--- src/rtl/pipe_arbiter.sv ---
// pipe_arbiter: packet-atomic round-robin arbiter merging Inputs valid/ready pipes into one.
// A channel keeps the grant from its first beat until its stop beat is accepted.
module pipe_arbiter #(
    parameter int Width = 8,
    parameter int Inputs = 4,
    localparam int IW = $clog2(Inputs)
) (
    input  logic                    clock,
    input  logic                    reset,
    input  logic [Inputs*Width-1:0] in_data,
    input  logic [Inputs-1:0]       in_valid,
    input  logic [Inputs-1:0]       in_start,
    input  logic [Inputs-1:0]       in_stop,
    output logic [Inputs-1:0]       in_ready,
    output logic [Width-1:0]        out_data,
    output logic                    out_valid,
    output logic                    out_start,
    output logic                    out_stop,
    input  logic                    out_ready,
    output logic                    grant_valid,
    output logic [IW-1:0]           grant_index
);
    typedef enum logic {IDLE, LOCKED} state_t;
    state_t state;
    logic [IW-1:0] last, grant, sel;
    logic done;
    // Scan offsets high-to-low so the nearest valid channel above last wins.
    always_comb begin
        sel = '0;
        for (int k = Inputs; k >= 1; k--)
            if (in_valid[(int'(last) + k) % Inputs]) sel = IW'((int'(last) + k) % Inputs);
    end
    always_comb begin
        in_ready = '0;
        if (grant_valid) in_ready[grant] = out_ready;
    end
    assign grant_valid = state == LOCKED;
    assign grant_index = grant;
    assign out_valid   = grant_valid & in_valid[grant];
    assign out_start   = grant_valid & in_start[grant];
    assign out_stop    = grant_valid & in_stop[grant];
    assign out_data    = grant_valid ? in_data[int'(grant)*Width +: Width] : '0;
    assign done        = out_valid & out_ready & in_stop[grant];
    always_ff @(posedge clock) begin
        if (reset) begin
            state <= IDLE;
            last  <= IW'(Inputs - 1);
            grant <= '0;
        end else if (!grant_valid) begin
            if (|in_valid) begin
                state <= LOCKED;
                grant <= sel;
            end
        end else if (done) begin
            state <= IDLE;
            last  <= grant;
            grant <= '0;
        end
    end
endmodule
--- config.mk ---
export PLATFORM = asap7
export DESIGN_NAME = pipe_arbiter
export DESIGN_NICKNAME = d
export VERILOG_FILES = /design/src/rtl/pipe_arbiter.sv
export SDC_FILE = /design/constraint.sdc
export NUM_CORES = 1
export LEC_CHECK = 0
export BUFFER_PORTS_ARGS = -buffer_cell BUFx2_ASAP7_75t_R
export CORE_MARGIN = 2.5
export CORE_UTILIZATION = 33
export CORNER = BC
export CTS_BUF_LIST = BUFx8_ASAP7_75t_R BUFx16f_ASAP7_75t_R
export DETAILED_ROUTE_END_ITERATION = 8
export MAX_ROUTING_LAYER = M5
export PLACE_DENSITY = 0.73
export SLEW_MARGIN = 30
export SYNTH_ARGS = -nofsm -noshare
export SYNTH_HDL_FRONTEND = slang
export SYNTH_SLANG_ARGS = --single-unit
--- constraint.sdc ---
# times in ps, capacitances in fF
create_clock -name clock -period 450 [get_ports clock]
set_clock_uncertainty 10 [all_clocks]
set_input_delay 90 -clock clock [delete_from_list [all_inputs] [get_ports clock]]
set_output_delay 90 -clock clock [all_outputs]
set_load 2 [all_outputs]
Word-level counts from Yosys, hierarchy flattened. Cells that the tools add are included.

Flip-flop bits (word level): 5. Input bits: 47. Word-level logic and storage cells: 66.

Add/subtract/negate cells: 4. Order comparisons: 6. Equality and inequality tests: 1. Shift-type cells: 1. Muxes and demuxes: 32. Bitwise logic cells: 10. Reductions and logical operators: 9.

Operators by type and width (count): $shiftx 32x6->8 (1); $lt 3x4->1 const B (4); $mux 1 (15); $bmux 1 s2 (7); $mux 2 (7); $mux 8 (1); $reduce_or 2->1 (4); $and 1x1->1 (5); $add 2x1->2 const B (2); $add 2x2->2 const B (2); $and 1x1->1 const A (4); $and 4x4->4 (1); $mux 4 (1); $reduce_and 2->1 (2); $reduce_or 4->1 (1); $lt 2x3->1 const B (1); $demux 1 s2 (1); $ge 2x1->1 const B (1); $ne 2x1->1 const B (1); $reduce_bool 2->1 (1); $logic_and 1x1->1 (1).

Logic depth before layout (Yosys ltp).
Depth after elaboration: 12. Depth in mapped cells: 6.

Worst setup path after synthesis. Ideal clock, no wire load.

Kind: reg2out. Start: register grant[1] (netlist: grant_index[1]). End: output out_data[0]. Data arrival time: 163.2 ps. Required time: 350.0 ps. Path slack: 186.8 ps. Cell stages (with the launch flop): 7. Buffers on the path: 3. Cells stage by stage: DFFHQNx1 > BUFx6f > INVx1 > BUFx2 > BUFx2 > AO21x1 > OA211x2.

Cells in the longest elaborated chain, start to end: 2.

RTL lines: from (decl) (line 25) `logic [IW-1:0] last, grant, sel;`; from (signal assigned) (line 52) `grant <= sel;`; $shiftx 32x6->8 (line 42) `assign out_data = grant_valid ? in_data[int'(grant)*Width +: Width] : '0;`; $mux 8 (line 42); to (decl) (line 15) `output logic [Width-1:0] out_data,`.

Every way passes these cells.

Worst setup path in the final report.
Start: register grant[0] (netlist: grant_index[0]). End: output out_valid.

Cells in the longest elaborated chain, start to end: 3.

RTL lines: $bmux 1 s2 (line 39) `assign out_valid = grant_valid & in_valid[grant];`; $mux 1 (implied by the code) (line 39); $and 1x1->1 (line 39); to (decl) (line 16) `output logic out_valid,`.

Every way passes these cells. The select of a mux whose other input is x is not followed.

==> results.cfg <==
[finish]
final_cells = 224
layout.nets = 230
area_delta_synth_final_pct = 47.79
n_fill_cell = 195
drive_above_1_share_pct = 68.68
insertedDiodeCount = 0

[cts]
clk_latency_ps = 31
clk_path_buf_depth = 2
cts_tree = built
postCtsSetupBuffers = 0
clk_pin_slew_ps = 7
cts_made_buffers = 3
clock_sinks = 5
cts_root_buf = BUFx8
cts_hold_buffers = 0
ctsResizeCount = 0
htreeDepth = 1

[run]
maxCapViolCount = 0

[timing]
worst_slack_ps = 123.8
grt_setup_unrepaired = no
finalWorstPathRequiredPeriod_ps = 326.2
tns_ps = 0
finalHoldViolCount = 0
finalSetupViolCount = 0
fmax_ghz = 3.065
slew-limit-headroom_pct = 68.25
layout_worst_path_cycle_share_pct = 72.50
hold-worst-slack_ps = 48.76
worst_slew_pin_slew_ps = 101.6
slew_violations = 0

[logic_synthesis]
syn-num-nets = 169
syn_area_sq_um = 12.17
synth-xor-area-share_pct = 0
yosys_warnings = 1
synth_comb_area_leader = compound AO/OA/AOI/OAI gates
syn_area_per_cell_sq_um = 0.09979
synthAdderAreaFrac_pct = 0
netlist.area_leader.share_pct = 15.09
synth_top_flop_cell = DFFHQNx1
ys_seq_area_share_pct = 11.98
synth_area_leader_cell = AND2x2
synth.most_common_cell = AND2x2
synthSimpleGateAreaFrac_pct = 38.20
yosysUniqueCellTypes = 20
synth-async-reset-ratio_pct = 0
synth_cells = 122
synth.ff_latch_count = 5
synth_compound_area_share_pct = 40.60
synthTopCellsByCount = AND2x2 (21), AO21x1 (18), OA211x2 (14)
ys_top_cells_by_area = AND2x2 (15%), OA211x2 (13%), AO21x1 (13%), DFFHQNx1 (12%), OA21x2 (8.4%)

[worst_setup_path]
setup.worst_path.class = flop to output pin
cp.required_ps = 350
cp-start-kind = flop
worstPathArrival_ps = 226
cp_max_fo = 15
endpoint_kind = output pin

[pwr]
p_leak_nw = 12.03
p_comb_share_pct = 45.9
internal_power_uw = 77.89
swShare_pct = 28.50
ir_drop_mv = 1.457
power.density_mw_per_mm2 = 6056
seqPwrFrac_pct = 18.6
p_clk_share_pct = 35.4
switchingPower_uw = 31.05
total_power_uw = 109.0

[global_routing]
grt_pass1_wl_microns = 686
grt.total_usage_pct = 5.726
grt_overflow = 0
grt_max_degree = 30
grt_pass1_vias = 1321

[worst_hold_path]
hold_path.class = flop to flop

[floorplan]
rows = 21
start_util_pct = 35.82
core_sq_um = 33.99
die_area_sq_um = 122.6
die_w_microns = 11.07
io_pins = 65
die_y_microns = 11.07

[placed_design]
dp_slack_ps = 156.0
gp_congestion = 0.5933
dpl.hpwl_microns = 400.5
place_inst = 220
port_buffers = 64

[routing]
drt_iter0_drc = 28
ant_nets = 0
wirelength_microns = 465
wl_per_cell_microns = 2.076
vias = 1362
drc = 0
firstDrtPassIters = 3
viasPerCell = 6.080

[outcome]
outcome = completed
worst paths after layout:
| check | start | to | slack, ps | depth (start not counted) |
|---|---|---|---|---|
| hold / removal | last[0] | last[0] | 49 | 2 |
| setup / recovery | grant_index[0] | out_valid | 124 | 4 |
| setup reg to reg | grant_index[0] | last[1] | 185 | 5 |
| hold reg to reg | last[0] | last[0] | 49 | 2 |
placed cells by master, fill, tap and decap left out:
cell and instances:
AND3x1 4, NOR3x1 2, AND2x2 21, INVx1 10
BUFx3 1, BUFx8 3, NOR2x1 4, AO22x1 1
OA211x2 14, AO221x1 1, OAI21x1 2, NAND2x1 7
BUFx2 64, AO21x2 2, OR2x2 9, DFFHQNx1 5
OR3x1 2, OA21x2 10, OR4x2 1, OR4x1 1
AO21x1 18
cells by family after synthesis:
group,count (synthesis)
and+or+nand+nor,51
AOI/OAI and AO/OA,48
buffers and inverters,18
DFF,5
metrics by stage:
stage / area [sq um] / utilization [%]
after floorplan: 12.17 / -
after global routing: 17.99 / 52.94
final: 17.99 / 52.94
after CTS: 17.99 / 52.94
after global placement: 17.42 / 51.27
after detailed placement: 17.42 / 51.27
power by group through the flow:
stage,combinational [mW],clock (mW),sequential (mW)
after floorplan,0.0345,0,0.0198
after global placement,0.0494,0,0.0206
after detailed placement,0.0501,0,0.0207
after CTS,0.0503,0.0387,0.0204
after global routing,0.0521,0.0392,0.0205
final,0.0500,0.0386,0.0203
flip-flops by register name, indices dropped and copies added, names as in the netlist:
| register | cells |
|---|---|
| grant_valid | 1 |
| last | 2 |
| grant_index | 2 |
worst max-delay path, cell delays in order, from the launching register on:
cell	delay, ps
DFFHQNx1	66
INVx1	48
OA211x2	50
NOR3x1	10
BUFx2	18
cell type report:
cell class,count,area (sq um),share of cell area (%)
multi-input cells,99,9.594,53.32
repair buffers,65,4.753,26.42
clock buffers,3,0.5249,2.917
inverters,9,0.3937,2.188
clock inverters,1,0.04374,0.2431
flip-flops and latches,5,1.458,8.104
well taps,42,1.225,6.807
per-layer routing:
layer	part of all wire, %	GRT usage [%]	routed length [microns]
M5	6.5	1.933	30
M2	34	8.615	159
M3	43	7.962	198
M4	17	3.135	77
M6	0	-	0
M7	0	-	0
Power figures use the tool's default switching activity.
